$ cat src/rtl/id_ex_pipe_reg_pkg.sv
// Shared constants for the ID/EX pipeline register: control-bundle bit layout,
// bundle width helper and the per-edge action encoding.
package id_ex_pkg;

   localparam int CTRL_REGWRITE  = 0;
   localparam int CTRL_MEMTOREG  = 1;
   localparam int CTRL_BRANCH    = 2;
   localparam int CTRL_MEMREAD   = 3;
   localparam int CTRL_MEMWRITE  = 4;
   localparam int CTRL_ALUSRC    = 5;
   localparam int CTRL_REGDST    = 6;
   localparam int CTRL_ALUOP_LSB = 7;

   function automatic int ctrl_w(input int aluop_w);
      return 7 + aluop_w;
   endfunction

   // Wide enough for any ALUop width; slice down to CTRL_W at the use site.
   localparam logic [63:0] CTRL_BUBBLE = '0;

   typedef enum logic [1:0] {
      ACT_HOLD   = 2'd0,
      ACT_FLUSH  = 2'd1,
      ACT_BUBBLE = 2'd2,
      ACT_LOAD   = 2'd3
   } act_e;

endpackage

$ cat src/rtl/id_ex_pipe_reg_if.sv
// ID/EX bus: decode-side fields in, execute-side fields out, plus stall/flush
// control and the bubble counter. slave = the pipeline register.
interface id_ex_pipe_reg_if
   import id_ex_pkg::*;
#(
   parameter int DATA_W     = 32,
   parameter int REG_ADDR_W = 5,
   parameter int ALUOP_W    = 2,
   parameter int CNT_W      = 16
);
   localparam int CTRL_W = ctrl_w(ALUOP_W);

   logic                  hold_i, flush_i, valid_in, rt_used_in;
   logic [CTRL_W-1:0]     ctrl_in;
   logic [DATA_W-1:0]     pc4_in, rd1_in, rd2_in, imm_in;
   logic [REG_ADDR_W-1:0] rs_in, rt_in, rd_in;

   logic                  valid_out, stall_o;
   logic [CTRL_W-1:0]     ctrl_out;
   logic [DATA_W-1:0]     pc4_out, rd1_out, rd2_out, imm_out;
   logic [REG_ADDR_W-1:0] rs_out, rt_out, rd_out;
   logic [CNT_W-1:0]      bubble_cnt_o;

   modport master (
      output hold_i, flush_i, valid_in, rt_used_in, ctrl_in,
             pc4_in, rd1_in, rd2_in, imm_in, rs_in, rt_in, rd_in,
      input  valid_out, stall_o, ctrl_out, pc4_out, rd1_out, rd2_out, imm_out,
             rs_out, rt_out, rd_out, bubble_cnt_o
   );

   modport slave (
      input  hold_i, flush_i, valid_in, rt_used_in, ctrl_in,
             pc4_in, rd1_in, rd2_in, imm_in, rs_in, rt_in, rd_in,
      output valid_out, stall_o, ctrl_out, pc4_out, rd1_out, rd2_out, imm_out,
             rs_out, rt_out, rd_out, bubble_cnt_o
   );

endinterface

$ cat src/rtl/id_ex_pipe_reg_load_use_detect.sv
// Combinational load-use hazard: a valid load in EX whose destination Rt is
// read by the valid instruction in ID. Writes to $0 never hazard.
module load_use_detect #(
   parameter int ENABLE     = 1,
   parameter int REG_ADDR_W = 5
) (
   input  logic                  valid_ex,
   input  logic                  memread_ex,
   input  logic [REG_ADDR_W-1:0] rt_ex,
   input  logic                  valid_id,
   input  logic                  rt_used_id,
   input  logic [REG_ADDR_W-1:0] rs_id,
   input  logic [REG_ADDR_W-1:0] rt_id,
   output logic                  hazard
);
   logic en;
   logic src_match;

   assign en        = (ENABLE != 0);
   assign src_match = (rt_ex == rs_id) | (rt_used_id & (rt_ex == rt_id));
   assign hazard    = en & valid_ex & memread_ex & (rt_ex != '0) & valid_id & src_match;

endmodule

$ cat src/rtl/id_ex_pipe_reg.sv
// ID/EX pipeline register with hold/flush, load-use bubble insertion and a
// saturating bubble counter.
module id_ex_pipe_reg
   import id_ex_pkg::*;
#(
   parameter int DATA_W        = 32,
   parameter int REG_ADDR_W    = 5,
   parameter int ALUOP_W       = 2,
   parameter int ENABLE_HAZARD = 1,
   parameter int CNT_W         = 16
) (
   input logic             clk,
   input logic             rst,
   id_ex_pipe_reg_if.slave bus
);
   localparam int CTRL_W = ctrl_w(ALUOP_W);

   logic                  valid_q;
   logic [CTRL_W-1:0]     ctrl_q;
   logic [DATA_W-1:0]     pc4_q, rd1_q, rd2_q, imm_q;
   logic [REG_ADDR_W-1:0] rs_q, rt_q, rd_q;
   logic [CNT_W-1:0]      cnt_q;
   logic                  hazard;
   act_e                  act;

   load_use_detect #(.ENABLE(ENABLE_HAZARD), .REG_ADDR_W(REG_ADDR_W)) u_lud (
      .valid_ex   (valid_q),
      .memread_ex (ctrl_q[CTRL_MEMREAD]),
      .rt_ex      (rt_q),
      .valid_id   (bus.valid_in),
      .rt_used_id (bus.rt_used_in),
      .rs_id      (bus.rs_in),
      .rt_id      (bus.rt_in),
      .hazard     (hazard)
   );

   // A flush already kills the ID slot, so it must not also freeze the front end.
   assign bus.stall_o = bus.hold_i | (hazard & ~bus.flush_i);

   always_comb begin
      act = ACT_LOAD;
      if (bus.hold_i)       act = ACT_HOLD;
      else if (bus.flush_i) act = ACT_FLUSH;
      else if (hazard)      act = ACT_BUBBLE;
   end

   always_ff @(posedge clk or posedge rst) begin
      if (rst) begin
         valid_q <= 1'b0;
         ctrl_q  <= '0;
         pc4_q   <= '0;
         rd1_q   <= '0;
         rd2_q   <= '0;
         imm_q   <= '0;
         rs_q    <= '0;
         rt_q    <= '0;
         rd_q    <= '0;
         cnt_q   <= '0;
      end else if (act != ACT_HOLD) begin
         pc4_q <= bus.pc4_in;
         rd1_q <= bus.rd1_in;
         rd2_q <= bus.rd2_in;
         imm_q <= bus.imm_in;
         rs_q  <= bus.rs_in;
         rt_q  <= bus.rt_in;
         rd_q  <= bus.rd_in;
         if (act == ACT_LOAD) begin
            valid_q <= bus.valid_in;
            ctrl_q  <= bus.valid_in ? bus.ctrl_in : CTRL_BUBBLE[CTRL_W-1:0];
         end else begin
            valid_q <= 1'b0;
            ctrl_q  <= CTRL_BUBBLE[CTRL_W-1:0];
         end
         if (act == ACT_BUBBLE && cnt_q != '1)
            cnt_q <= cnt_q + CNT_W'(1);
      end
   end

   assign bus.valid_out    = valid_q;
   assign bus.ctrl_out     = ctrl_q;
   assign bus.pc4_out      = pc4_q;
   assign bus.rd1_out      = rd1_q;
   assign bus.rd2_out      = rd2_q;
   assign bus.imm_out      = imm_q;
   assign bus.rs_out       = rs_q;
   assign bus.rt_out       = rt_q;
   assign bus.rd_out       = rd_q;
   assign bus.bubble_cnt_o = cnt_q;

endmodule

$ cat src/flat_wrapper.sv
// flat-port wrapper written by rule: the top's interface ports become plain ports
module id_ex_pipe_reg_flat import id_ex_pkg::*;
#(
   parameter int DATA_W        = 32,
   parameter int REG_ADDR_W    = 5,
   parameter int ALUOP_W       = 2,
   parameter int ENABLE_HAZARD = 1,
   parameter int CNT_W         = 16
)
  (clk, rst, bus_hold_i, bus_flush_i, bus_valid_in, bus_rt_used_in, bus_ctrl_in, bus_pc4_in, bus_rd1_in, bus_rd2_in, bus_imm_in, bus_rs_in, bus_rt_in, bus_rd_in, bus_valid_out, bus_stall_o, bus_ctrl_out, bus_pc4_out, bus_rd1_out, bus_rd2_out, bus_imm_out, bus_rs_out, bus_rt_out, bus_rd_out, bus_bubble_cnt_o);
  id_ex_pipe_reg_if #(.DATA_W(DATA_W), .REG_ADDR_W(REG_ADDR_W), .ALUOP_W(ALUOP_W), .CNT_W(CNT_W)) bus_i ();
  input logic clk;
  input logic rst;
  input wire logic [$bits(bus_i.hold_i)-1:0] bus_hold_i;
  input wire logic [$bits(bus_i.flush_i)-1:0] bus_flush_i;
  input wire logic [$bits(bus_i.valid_in)-1:0] bus_valid_in;
  input wire logic [$bits(bus_i.rt_used_in)-1:0] bus_rt_used_in;
  input wire logic [$bits(bus_i.ctrl_in)-1:0] bus_ctrl_in;
  input wire logic [$bits(bus_i.pc4_in)-1:0] bus_pc4_in;
  input wire logic [$bits(bus_i.rd1_in)-1:0] bus_rd1_in;
  input wire logic [$bits(bus_i.rd2_in)-1:0] bus_rd2_in;
  input wire logic [$bits(bus_i.imm_in)-1:0] bus_imm_in;
  input wire logic [$bits(bus_i.rs_in)-1:0] bus_rs_in;
  input wire logic [$bits(bus_i.rt_in)-1:0] bus_rt_in;
  input wire logic [$bits(bus_i.rd_in)-1:0] bus_rd_in;
  output wire logic [$bits(bus_i.valid_out)-1:0] bus_valid_out;
  output wire logic [$bits(bus_i.stall_o)-1:0] bus_stall_o;
  output wire logic [$bits(bus_i.ctrl_out)-1:0] bus_ctrl_out;
  output wire logic [$bits(bus_i.pc4_out)-1:0] bus_pc4_out;
  output wire logic [$bits(bus_i.rd1_out)-1:0] bus_rd1_out;
  output wire logic [$bits(bus_i.rd2_out)-1:0] bus_rd2_out;
  output wire logic [$bits(bus_i.imm_out)-1:0] bus_imm_out;
  output wire logic [$bits(bus_i.rs_out)-1:0] bus_rs_out;
  output wire logic [$bits(bus_i.rt_out)-1:0] bus_rt_out;
  output wire logic [$bits(bus_i.rd_out)-1:0] bus_rd_out;
  output wire logic [$bits(bus_i.bubble_cnt_o)-1:0] bus_bubble_cnt_o;
  assign bus_i.hold_i = bus_hold_i;
  assign bus_i.flush_i = bus_flush_i;
  assign bus_i.valid_in = bus_valid_in;
  assign bus_i.rt_used_in = bus_rt_used_in;
  assign bus_i.ctrl_in = bus_ctrl_in;
  assign bus_i.pc4_in = bus_pc4_in;
  assign bus_i.rd1_in = bus_rd1_in;
  assign bus_i.rd2_in = bus_rd2_in;
  assign bus_i.imm_in = bus_imm_in;
  assign bus_i.rs_in = bus_rs_in;
  assign bus_i.rt_in = bus_rt_in;
  assign bus_i.rd_in = bus_rd_in;
  assign bus_valid_out = bus_i.valid_out;
  assign bus_stall_o = bus_i.stall_o;
  assign bus_ctrl_out = bus_i.ctrl_out;
  assign bus_pc4_out = bus_i.pc4_out;
  assign bus_rd1_out = bus_i.rd1_out;
  assign bus_rd2_out = bus_i.rd2_out;
  assign bus_imm_out = bus_i.imm_out;
  assign bus_rs_out = bus_i.rs_out;
  assign bus_rt_out = bus_i.rt_out;
  assign bus_rd_out = bus_i.rd_out;
  assign bus_bubble_cnt_o = bus_i.bubble_cnt_o;
  id_ex_pipe_reg #(.DATA_W(DATA_W), .REG_ADDR_W(REG_ADDR_W), .ALUOP_W(ALUOP_W), .ENABLE_HAZARD(ENABLE_HAZARD), .CNT_W(CNT_W)) u_core (.clk(clk), .rst(rst), .bus(bus_i));
endmodule
$ cat config.mk
export PLATFORM = ihp-sg13g2
export DESIGN_NAME = id_ex_pipe_reg_flat
export DESIGN_NICKNAME = d
export VERILOG_FILES = /design/src/rtl/id_ex_pipe_reg_pkg.sv /design/src/rtl/id_ex_pipe_reg_if.sv /design/src/rtl/id_ex_pipe_reg_load_use_detect.sv /design/src/rtl/id_ex_pipe_reg.sv /design/src/flat_wrapper.sv
export SDC_FILE = /design/constraint.sdc
export NUM_CORES = 1
export LEC_CHECK = 0
export BUFFER_PORTS_ARGS = -buffer_cell sg13g2_buf_2
export CORE_ASPECT_RATIO = 0.6
export CORE_UTILIZATION = 25
export CTS_BUF_LIST = sg13g2_buf_2
export DETAILED_ROUTE_END_ITERATION = 7
export GPL_ROUTABILITY_DRIVEN = 0
export PLACE_DENSITY = 0.61
export SLEW_MARGIN = 5
export SYNTH_ARGS = -nofsm -noshare
export SYNTH_HDL_FRONTEND = slang
export SYNTH_SLANG_ARGS = --single-unit
$ cat constraint.sdc
create_clock -name clk -period 3 [get_ports clk]
set_input_delay 0 -clock clk [delete_from_list [all_inputs] [get_ports clk]]
set_output_delay 0 -clock clk [all_outputs]
set_load 0.02 [all_outputs]
==> results of run 1 <==
## critical path, cell delays in order
cell and delay [ns]:
dlygate4sd3_1 0.37, dlygate4sd3_1 0.39, buf_2 0.10, xor2_1 0.10, nor3_1 0.11, a22oi_1 0.22
o21ai_1 0.22, buf_1 0.25, o21ai_1 0.10, dlygate4sd3_1 0.39
## power by group through the flow
| stage | clock network, mW | logic, mW | registers (mW) |
|---|---|---|---|
| 2_1_floorplan | 0 | 0.196 | 3.42 |
| 3_3_place_gp | 0 | 0.594 | 3.31 |
| 3_5_place_dp | 0 | 0.593 | 3.31 |
| 4_1_cts | 0.911 | 0.735 | 3.27 |
| 5_1_grt | 1.02 | 0.867 | 3.27 |
| 6_report | 0.901 | 0.822 | 3.27 |
## repair_timing
item                                   in CTS  in global routing
hold buffers                              169                 97
setup buffers                               0                  0
endpoints found under the hold margin     178                 97
## registers in the layout (all words and copies together) (netlist names)
signal	flops
u_core.bus.rt_out	5
u_core.bus.bubble_cnt_o	16
u_core.bus.imm_out	32
u_core.bus.rd_out	5
u_core.bus.rd2_out	32
u_core.bus.valid_out	1
u_core.bus.rd1_out	32
u_core.bus.pc4_out	32
u_core.bus.rs_out	5
u_core.bus.ctrl_out	9
## path summary, 6_finish.rpt
check | startpoint | endpoint | slack, ns | depth (start not counted)
worst max-delay path | bus_rs_in[3] | u_core.bus.ctrl_out[2] | 1.13 | 10
worst min-delay path | bus_ctrl_in[6] | u_core.bus.ctrl_out[6] | 0.07 | 4
worst max register to register | u_core.bus.rt_out[0] | u_core.bus.ctrl_out[2] | 1.18 | 7
worst min register to register | u_core.bus.ctrl_out[1] | u_core.bus.ctrl_out[1] | 0.31 | 2
max in group asynchronous | rst | u_core.bus.imm_out[20] | 1.76 | 7
min in group asynchronous | rst | u_core.bus.rd1_out[6] | 0.24 | 3
## per-layer routing
layer	routed length (um)	share of wire, %	vias up
Metal5	28	0.072	-
Metal4	1018	2.6	4
Metal3	16010	41	109
Metal2	21810	56	3074
Metal1	-	-	3066
## final cells by class
class	count	share of cell area [%]
Clock inverter	9	0.2407
Inverter	13	0.3567
Multi-Input combinational cell	246	18.64
Timing Repair Buffer	648	37.90
Clock buffer	49	2.185
Sequential cell	169	40.69
## metrics by stage
stage | worst slack (ns) | instances | utilization (%) | hold WS (ns) | total power, mW
2_1_floorplan | 1.329 | 452 | - | 0.1104 | 3.619
3_3_place_gp | 1.500 | 810 | 31.77 | 0.1776 | 3.906
3_5_place_dp | 1.430 | 810 | 31.77 | 0.1807 | 3.905
4_1_cts | 1.096 | 1037 | 38.43 | 0.01691 | 4.911
5_1_grt | 0.9519 | 1134 | 41.68 | 0.004165 | 5.167
6_report | 1.127 | 1134 | 41.68 | 0.06712 | 4.991
## synth_stat cells
cell	number	area, sq um
dfrbpq_1	169	8279
buf_2	16	145.2
nand4_1	2	21.77
buf_16	1	45.36
xnor2_1	2	29.03
xor2_1	19	275.8
and4_1	4	58.06
and3_1	1	12.70
or4_1	1	14.52
nor4_1	3	32.66
nand2b_1	3	27.22
mux2_2	1	19.96
or2_1	2	18.14
buf_1	3	21.77
nand2_2	1	10.89
and2_1	3	27.22
nor3_1	9	81.65
buf_4	3	43.55
mux2_1	146	2649
o21ai_1	12	108.9
nand2b_2	1	14.52
nand2_1	17	123.4
inv_1	13	70.76
nor2_1	1	7.258
a21o_1	1	12.70
nand3_1	8	72.58
a22oi_1	1	10.85
nor4_2	7	152.4
nor2_2	1	10.89
buf_8	1	23.59
## cell families after synthesis
kind of cell           share of synthesized area, %
flip-flops                                    66.65
AO/OA/AOI/OAI                                 1.066
AND/OR/NAND/NOR                               5.521
buffers and inverters                         2.819
XOR/XNOR                                      2.454
multiplexers                                  21.49
==> flow_metrics.env, run 1 <==
export IMPL_vias_per_cell=5.514
export IMPL_die_height_um=207.7
export IMPL_avgSynthCellArea_sq_um=27.48
export IMPL_cts_tree="done"
export IMPL_grt_max_degree=17
export IMPL_mostFrequentLayoutCell="buf_2"
export IMPL_cp_data_arrival_time_ns=2.24
export IMPL_drv_cap=0
export IMPL_fin_crit_sh_pct=62.43
export IMPL_ys_seq_area_share_pct=66.65
export IMPL_syn_area_sq_um=12420
export IMPL_dieArea_sq_um=67030
export IMPL_rows=45
export IMPL_io_pins=328
export IMPL_drt_first_pass_iters=4
export IMPL_core_area_sq_um=48830
export IMPL_cp_max_fo=8
export IMPL_max_freq_ghz=0.5339
export IMPL_violations="fanout limit"
export IMPL_ys_ff_latch=169
export IMPL_antenna_found_initial=1
export IMPL_final_area_sq_um=20350
export IMPL_end_kind="flop"
export IMPL_ant_nets=0
export IMPL_power_density_nw_per_um2=245.3
export IMPL_period_minus_slack_ns=1.873
export IMPL_grt_usage_pct=6.750
export IMPL_nets=1285
export IMPL_grt_pass1_wl_um=49920
export IMPL_n_tap_cell=0
export IMPL_drv_fanout=1
export IMPL_drt_initial_drc_count=336
export IMPL_metal3_usage_pct=11.15
export IMPL_drt_wl_total_um=38870
export IMPL_grt_metal4_usage_pct=0.2462
export IMPL_htreeDepth=5
export IMPL_final_cell_mix="377 x buf_2, 266 x dlygate4sd3_1, 169 x dfrbpq_1"
export IMPL_syn_inst=452
export IMPL_min_path_type="in2reg"
export IMPL_grt_busiest_layer="Metal2"
export IMPL_root_buffer="buf_2"
export IMPL_use_metal2_pct=16.11
export IMPL_seq_power_share_pct=65.5
export IMPL_status="complete, but fails checks"
export IMPL_rsz0062_at_grt="no"
export IMPL_hpwl_um=25440
export IMPL_cp_start_kind="primary input"
export IMPL_combPwrFrac_pct=16.5
export IMPL_area_growth_pct=63.82
export IMPL_grt_overflow=0
export IMPL_post_drt_wl_per_cell_um=34.28
export IMPL_fp_dieW_um=322.8
export IMPL_ir_worst_vdd_v=0.002491
export IMPL_p_leak_nw=1978
export IMPL_worst_ep_required_time_ns=3.37
export IMPL_p_switching_uw=987.5
export IMPL_fill_cells=2818
export IMPL_finalHoldViolations=0
export IMPL_clk_pin_slew_worst_paths_ns=0.08
export IMPL_tightest_slew_ns=0.3429
export IMPL_drc=0
export IMPL_finalClockSkew_ns=0.009781
export IMPL_intPower_mw=4.002
export IMPL_ctsResizeCount=0
export IMPL_antenna_cells=0
export IMPL_grt_pass1_vias=6340
export IMPL_placed_area_sq_um=15510
export IMPL_port_buffer_count=327
export IMPL_multiInputGateArea_sq_um=3792
export IMPL_clock_sinks=169
export IMPL_synthDistinctLibCells=30
export IMPL_setup_viol=0
export IMPL_insertion_delay_ns=0.49
export IMPL_cts_made_buffers=49
export IMPL_max_clock_path_buffers=3
export IMPL_tns_ns=0
export IMPL_drive_gt1_share_pct=34.30
export IMPL_relSlewSlack_pct=86.32
export IMPL_drv_slew=0
export IMPL_regArea_sq_um=8279
export IMPL_p_sw_share_pct=19.78
export IMPL_synth_warnings=1
export IMPL_synth_nets=610
export IMPL_path_class="in2reg"
export IMPL_clkPwrFrac_pct=18.0
export IMPL_start_util_pct=25.44
export IMPL_dr_total_vias=6253
No activity file was read; power rests on OpenSTA's default activity.
==> run 2: changes to the inputs <==
Clock period 3 ns to 1.6 ns, I/O delays scaled along.
==> run 2 against run 1 <==
Net effect: register-to-register slack got worse by 1.0 ns; clock-buffer cell count unchanged; the run still ends with fanout limit unresolved; cell count decreased by 7.8%; global-route usage decreased by 0.24 points; combinational power increased by 67%; clock skew increased by 0.0087 ns.
==> flow_metrics.env, run 2 (synthesis gave the netlist of run 1 again) <==
export IMPL_status="complete, but fails checks"
export IMPL_violations="fanout limit"
export IMPL_vias_per_cell=5.382
export IMPL_area_growth_pct=51.81
export IMPL_hold_start="bus_rt_used_in"
export IMPL_min_path_type="in2reg"
export IMPL_hpwl_um=24190
export IMPL_fp_dieW_um=322.8
export IMPL_finalClockSkew_ns=0.01850
export IMPL_clk_pin_slew_worst_paths_ns=0.07
export IMPL_relSlewSlack_pct=89.72
export IMPL_tightest_slew_ns=0.2576
export IMPL_final_cell_mix="386 x buf_2, 168 x dfrbpq_1, 167 x dlygate4sd3_1"
export IMPL_drt_first_pass_iters=4
export IMPL_fill_cells=2905
export IMPL_antenna_cells=0
export IMPL_ant_nets=0
export IMPL_holdPathEnd="u_core.bus.valid_out"
export IMPL_grt_overflow=0
export IMPL_drv_cap=0
export IMPL_crit_start="bus_flush_i"
export IMPL_reg2reg_depth=6
export IMPL_wl_metal3_um=14910
export IMPL_drt_wl_total_um=34100
export IMPL_port_buffer_count=327
export IMPL_drv_slew=0
export IMPL_antenna_found_initial=0
export IMPL_grt_usage_pct=6.509
export IMPL_finalPower_mw=9.154
export IMPL_mostFrequentLayoutCell="buf_2"
export IMPL_core_area_sq_um=48830
export IMPL_cp_max_fo=4
export IMPL_max_clock_path_buffers=3
export IMPL_fin_cells=1045
export IMPL_die_height_um=207.7
export IMPL_r2r_start="u_core.bus.rt_out[0]"
export IMPL_cp_data_arrival_time_ns=1.84
export IMPL_n_tap_cell=0
export IMPL_nets=1196
export IMPL_dieArea_sq_um=67030
export IMPL_worst_ep_required_time_ns=1.94
export IMPL_drt_initial_drc_count=173
export IMPL_max_freq_ghz=0.6667
export IMPL_drive_gt1_share_pct=38.47
export IMPL_reg2reg_slack_ns=0.16
export IMPL_metal4_length_um=541
export IMPL_power_density_nw_per_um2=485.5
export IMPL_finalHoldViolations=0
export IMPL_hold_slack_ns=0.08251
export IMPL_setup_viol=0
export IMPL_insertion_delay_ns=0.45
export IMPL_dp_cells=819
export IMPL_cts_tree="done"
export IMPL_io_pins=328
export IMPL_clock_sinks=169
export IMPL_fin_crit_sh_pct=93.75
export IMPL_rows=45
export IMPL_htreeDepth=5
export IMPL_grt_pass1_wl_um=48900
export IMPL_rsz0062_at_grt="no"
export IMPL_cp_start_kind="primary input"
export IMPL_dr_total_vias=5624
export IMPL_drv_fanout=1
export IMPL_root_buffer="buf_2"
export IMPL_start_util_pct=25.44
export IMPL_post_drt_wl_per_cell_um=32.63
export IMPL_grt_pass1_vias=6351
export IMPL_rr_endpoint="u_core.bus.ctrl_out[3]"
export IMPL_drc=0
export IMPL_tns_ns=0
export IMPL_metal2Wirelength_um=18650
export IMPL_ir_worst_vdd_v=0.003451
export IMPL_hold_path_depth=5
export IMPL_cts_made_buffers=49
export IMPL_p_leak_nw=2039
export IMPL_end_kind="flop"
export IMPL_period_minus_slack_ns=1.500
export IMPL_path_class="in2reg"
export IMPL_grt_max_degree=17
-- run 2: cell types whose count changed in the layout (fill, tap and decap cells not counted) --
cell	delta
buf_1	-2
buf_2	+9
dfrbpq_2	+1
buf_8	+1
dfrbpq_1	-1
inv_2	-1
inv_4	+1
dlygate4sd3_1	-99
buf_4	+2
-- run 2: cell type report --
cell class              count  area [sq um]  area share (%)
flip-flops and latches    169          8281           43.91
multi-input cells         246          3792           20.11
inverters                  13         76.20          0.4041
clock inverters             9         48.99          0.2598
clock buffers              49         444.5           2.357
repair buffers            559          6214           32.95
-- run 2: metal layers --
| metal | global-route usage, % | share of wire [%] | up-vias |
|---|---|---|---|
| Metal5 | 0 | 0 | - |
| Metal4 | 0.03888 | 1.6 | 0 |
| Metal3 | 10.68 | 44 | 73 |
| Metal2 | 15.82 | 55 | 2663 |
| Metal1 | - | - | 2888 |
-- run 2: worst max-delay path by stage --
stage,endpoint,slack [ns]
finish,u_core.bus.ctrl_out[3],0.10
global route,bus_stall_o,0.007
detailed placement,u_core.bus.bubble_cnt_o[8],0.20
CTS,bus_stall_o,0.06
global placement,u_core.bus.bubble_cnt_o[6],0.25
floorplan,u_core.bus.bubble_cnt_o[13],0.43
-- run 2: power by group --
part	switching [mW]	internal, mW
Sequential	0.131	5.99
Clock	1.03	0.624
Combinational	0.608	0.763
-- run 2: critical path: stages --
cell,delay [ns]
dlygate4sd3_1,0.36
buf_2,0.07
nand2b_1,0.12
nor2_2,0.15
dlygate4sd3_1,0.49
o21ai_1,0.14
o21ai_1,0.11
dlygate4sd3_1,0.39
-- run 2: stage by stage --
stage               instance area, sq um  setup WS, ns  util, %
CTS                                18780       0.06254    38.47
global route                       18860      0.006617    38.62
global placement                   15630        0.2467    32.00
finish                             18860        0.1001    38.62
floorplan                          12430        0.4290        -
detailed placement                 15630        0.2025    32.00
-- run 2: timing repair --
item,4_1_cts,5_1_grt
gates resized for setup,0,2
endpoints found under the hold margin,182,4
setup buffers,0,1
endpoints found under the setup margin,0,1
hold buffers,163,4
==> run 3: changes to the inputs <==
Settings changed: ABC_AREA set to 1.
==> run 3 against run 2 <==
Net effect: the run ends with fanout limit, setup timing unresolved; critical path depth is 1 higher; combinational power is essentially flat; clock power about the same; maximum frequency shrank 7.7%; clock skew decreased by 0.0070 ns; non-clock buffer count is 7 higher; clock-buffer cell count is the same; register-to-register slack worse by 0.18 ns; via count up 1.4%; largest cell class unchanged; highest routed layer is now Metal5.
==> flow_metrics.env, run 3 <==
export IMPL_drt_first_pass_iters=4
export IMPL_dp_cells=834
export IMPL_cp_data_arrival_time_ns=1.96
export IMPL_nets=1225
export IMPL_cp_start_kind="flop"
export IMPL_seq_power_share_pct=66.8
export IMPL_syn_area_sq_um=12150
export IMPL_clkPwrFrac_pct=18.2
export IMPL_drt_initial_drc_count=190
export IMPL_end_kind="flop"
export IMPL_grt_max_degree=17
export IMPL_yosysMostFrequentCell="dfrbpq_1"
export IMPL_root_buffer="buf_2"
export IMPL_io_pins=328
export IMPL_synth_largest_area_cell="dfrbpq_1"
export IMPL_relSlewSlack_pct=90.00
export IMPL_synth_warnings=1
export IMPL_fin_cells=1074
export IMPL_finalHoldViolations=0
export IMPL_grt_usage_pct=6.711
export IMPL_clk_pin_slew_worst_paths_ns=0.06
export IMPL_grt_overflow=0
export IMPL_cp_max_fo=4
export IMPL_drc=0
export IMPL_clock_sinks=169
export IMPL_avgSynthCellArea_sq_um=25.85
export IMPL_power_density_nw_per_um2=485.5
export IMPL_port_buffer_count=327
export IMPL_drt_wl_total_um=34600
export IMPL_dr_total_vias=5701
export IMPL_drive_gt1_share_pct=37.43
export IMPL_start_util_pct=25.71
export IMPL_vias_per_cell=5.308
export IMPL_ys_flop_type="dfrbpq_1"
export IMPL_fp_dieW_um=319.6
export IMPL_p_switching_mw=1.776
export IMPL_grt_pass1_vias=6403
export IMPL_post_drt_wl_per_cell_um=32.21
export IMPL_drv_cap=0
export IMPL_htreeDepth=5
export IMPL_fin_ws_ns=-0.02431
export IMPL_worst_ep_required_time_ns=1.93
export IMPL_combPwrFrac_pct=15.0
export IMPL_n_tap_cell=0
export IMPL_dieArea_sq_um=65760
export IMPL_fin_crit_sh_pct=101.5
export IMPL_rsz0062_at_grt="yes"
export IMPL_fill_cells=2786
export IMPL_insertion_delay_ns=0.45
export IMPL_cts_made_buffers=49
export IMPL_min_path_type="in2reg"
export IMPL_drv_slew=0
export IMPL_intPower_mw=7.347
export IMPL_synth_common_cells="169 x dfrbpq_1, 139 x mux2_1, 31 x inv_1, 22 x nor2_1, 21 x nand2_1"
export IMPL_ys_seq_area_share_pct=68.15
export IMPL_drv_fanout=1
export IMPL_mostFrequentLayoutCell="buf_2"
export IMPL_metal2Wirelength_um=17260
export IMPL_tns_ns=-0.02431
export IMPL_finalClockSkew_ns=0.01154
export IMPL_p_sw_share_pct=19.46
export IMPL_grt_pass1_wl_um=49560
export IMPL_period_minus_slack_ns=1.624
export IMPL_path_class="reg2reg"
export IMPL_synth_top_area_share_pct=68.15
export IMPL_wl_metal3_um=16900
export IMPL_hpwl_um=24680
export IMPL_syn_inst=470
export IMPL_synthTopCellsByArea="dfrbpq_1 68%, mux2_1 21%, inv_1 1.4%"
export IMPL_die_height_um=205.8
export IMPL_max_clock_path_buffers=3
export IMPL_area_growth_pct=54.70
export IMPL_max_freq_ghz=0.6156
export IMPL_hold_slack_ns=0.06529
export IMPL_synthDistinctLibCells=22
export IMPL_metal4_length_um=432
export IMPL_antenna_found_initial=0
export IMPL_core_area_sq_um=47260
export IMPL_ant_nets=0
export IMPL_antenna_cells=0
export IMPL_rows=44
export IMPL_ys_ff_latch=169
export IMPL_cts_tree="done"
export IMPL_place_ws_ns=0.04849
export IMPL_violations="fanout limit, setup timing"
export IMPL_status="complete, but fails checks"
export IMPL_setup_viol=1
export IMPL_final_cell_mix="382 x buf_2, 169 x dlygate4sd3_1, 165 x dfrbpq_1"
export IMPL_tightest_slew_ns=0.2507
export IMPL_p_leak_nw=1947
export IMPL_synth_nets=628
export IMPL_ir_worst_vdd_v=0.004634
run 3: changes by cell type after synthesis, moves of 15 or more:
cell	change
buf_1	+17
buf_2	-16
inv_1	+18
nor2_1	+21
xor2_1	-15
run 3: power by group through the flow:
stage	logic [mW]	clock network (mW)	registers, mW
final	1.36	1.66	6.10
after global routing	1.45	1.90	6.11
after CTS	1.36	1.70	6.09
after detailed placement	1.09	0	6.18
after global placement	1.10	0	6.18
after floorplan	0.339	0	6.38
run 3: area by class of cell:
type                       count  area (sq um)  area share [%]
timing repair buffer         566          6252           33.27
multi-input combinational    250          3589           19.09
inverter                      31         174.2          0.9267
sequential                   169          8286           44.09
clock inverter                 9         48.99          0.2606
clock buffer                  49         444.5           2.365
run 3: final timing paths:
path	startpoint	to	cells past startpoint	slack, ns
worst min register to register	u_core.bus.ctrl_out[1]	u_core.bus.ctrl_out[1]	2	0.30
worst max register to register	u_core.bus.bubble_cnt_o[0]	u_core.bus.bubble_cnt_o[14]	9	-0.02
max in group asynchronous	rst	u_core.bus.imm_out[17]	5	0.86
worst min-delay path	bus_rt_used_in	u_core.bus.bubble_cnt_o[11]	8	0.07
min in group asynchronous	rst	u_core.bus.ctrl_out[4]	4	0.36
worst max-delay path	u_core.bus.bubble_cnt_o[0]	u_core.bus.bubble_cnt_o[14]	9	-0.02
run 3: metal layers:
metal	share of wire [%]	global-route usage [%]
Metal2	50	14.87
Metal3	49	12.04
Metal4	1.2	0.1783
Metal5	0.020	0
run 3: cells by family after synthesis:
| family | after synthesis | synth area share, % |
|---|---|---|
| flip-flops | 169 | 68.15 |
| AND/OR/NAND/NOR | 77 | 5.436 |
| XOR/XNOR | 11 | 1.314 |
| buffers and inverters | 51 | 2.584 |
| multiplexers | 139 | 20.76 |
| AO/OA/AOI/OAI | 23 | 1.762 |
run 3: timing repair:
item,CTS,global route
resized for setup,0,13
hold buffers,165,4
endpoints found under the setup margin,0,14
endpoints found under the hold margin,176,4
setup buffers,0,13
run 3: through the flow:
step	utilization [%]	area, sq um	total power [mW]
2_1_floorplan	-	12150	6.716
3_3_place_gp	32.60	15410	7.278
6_report	39.77	18800	9.125
5_1_grt	39.77	18800	9.461
4_1_cts	39.34	18590	9.149
3_5_place_dp	32.60	15410	7.276
run 3: critical path, stage by stage, from the launching register on:
cell and delay, ns:
dfrbpq_2 0.21, nand2_2 0.07, nor3_2 0.14, nand4_1 0.23, nor3_2 0.16, nand3_1 0.18, nor3_2 0.16, nand3_1 0.20
nand2_1 0.08, nor2b_1 0.10
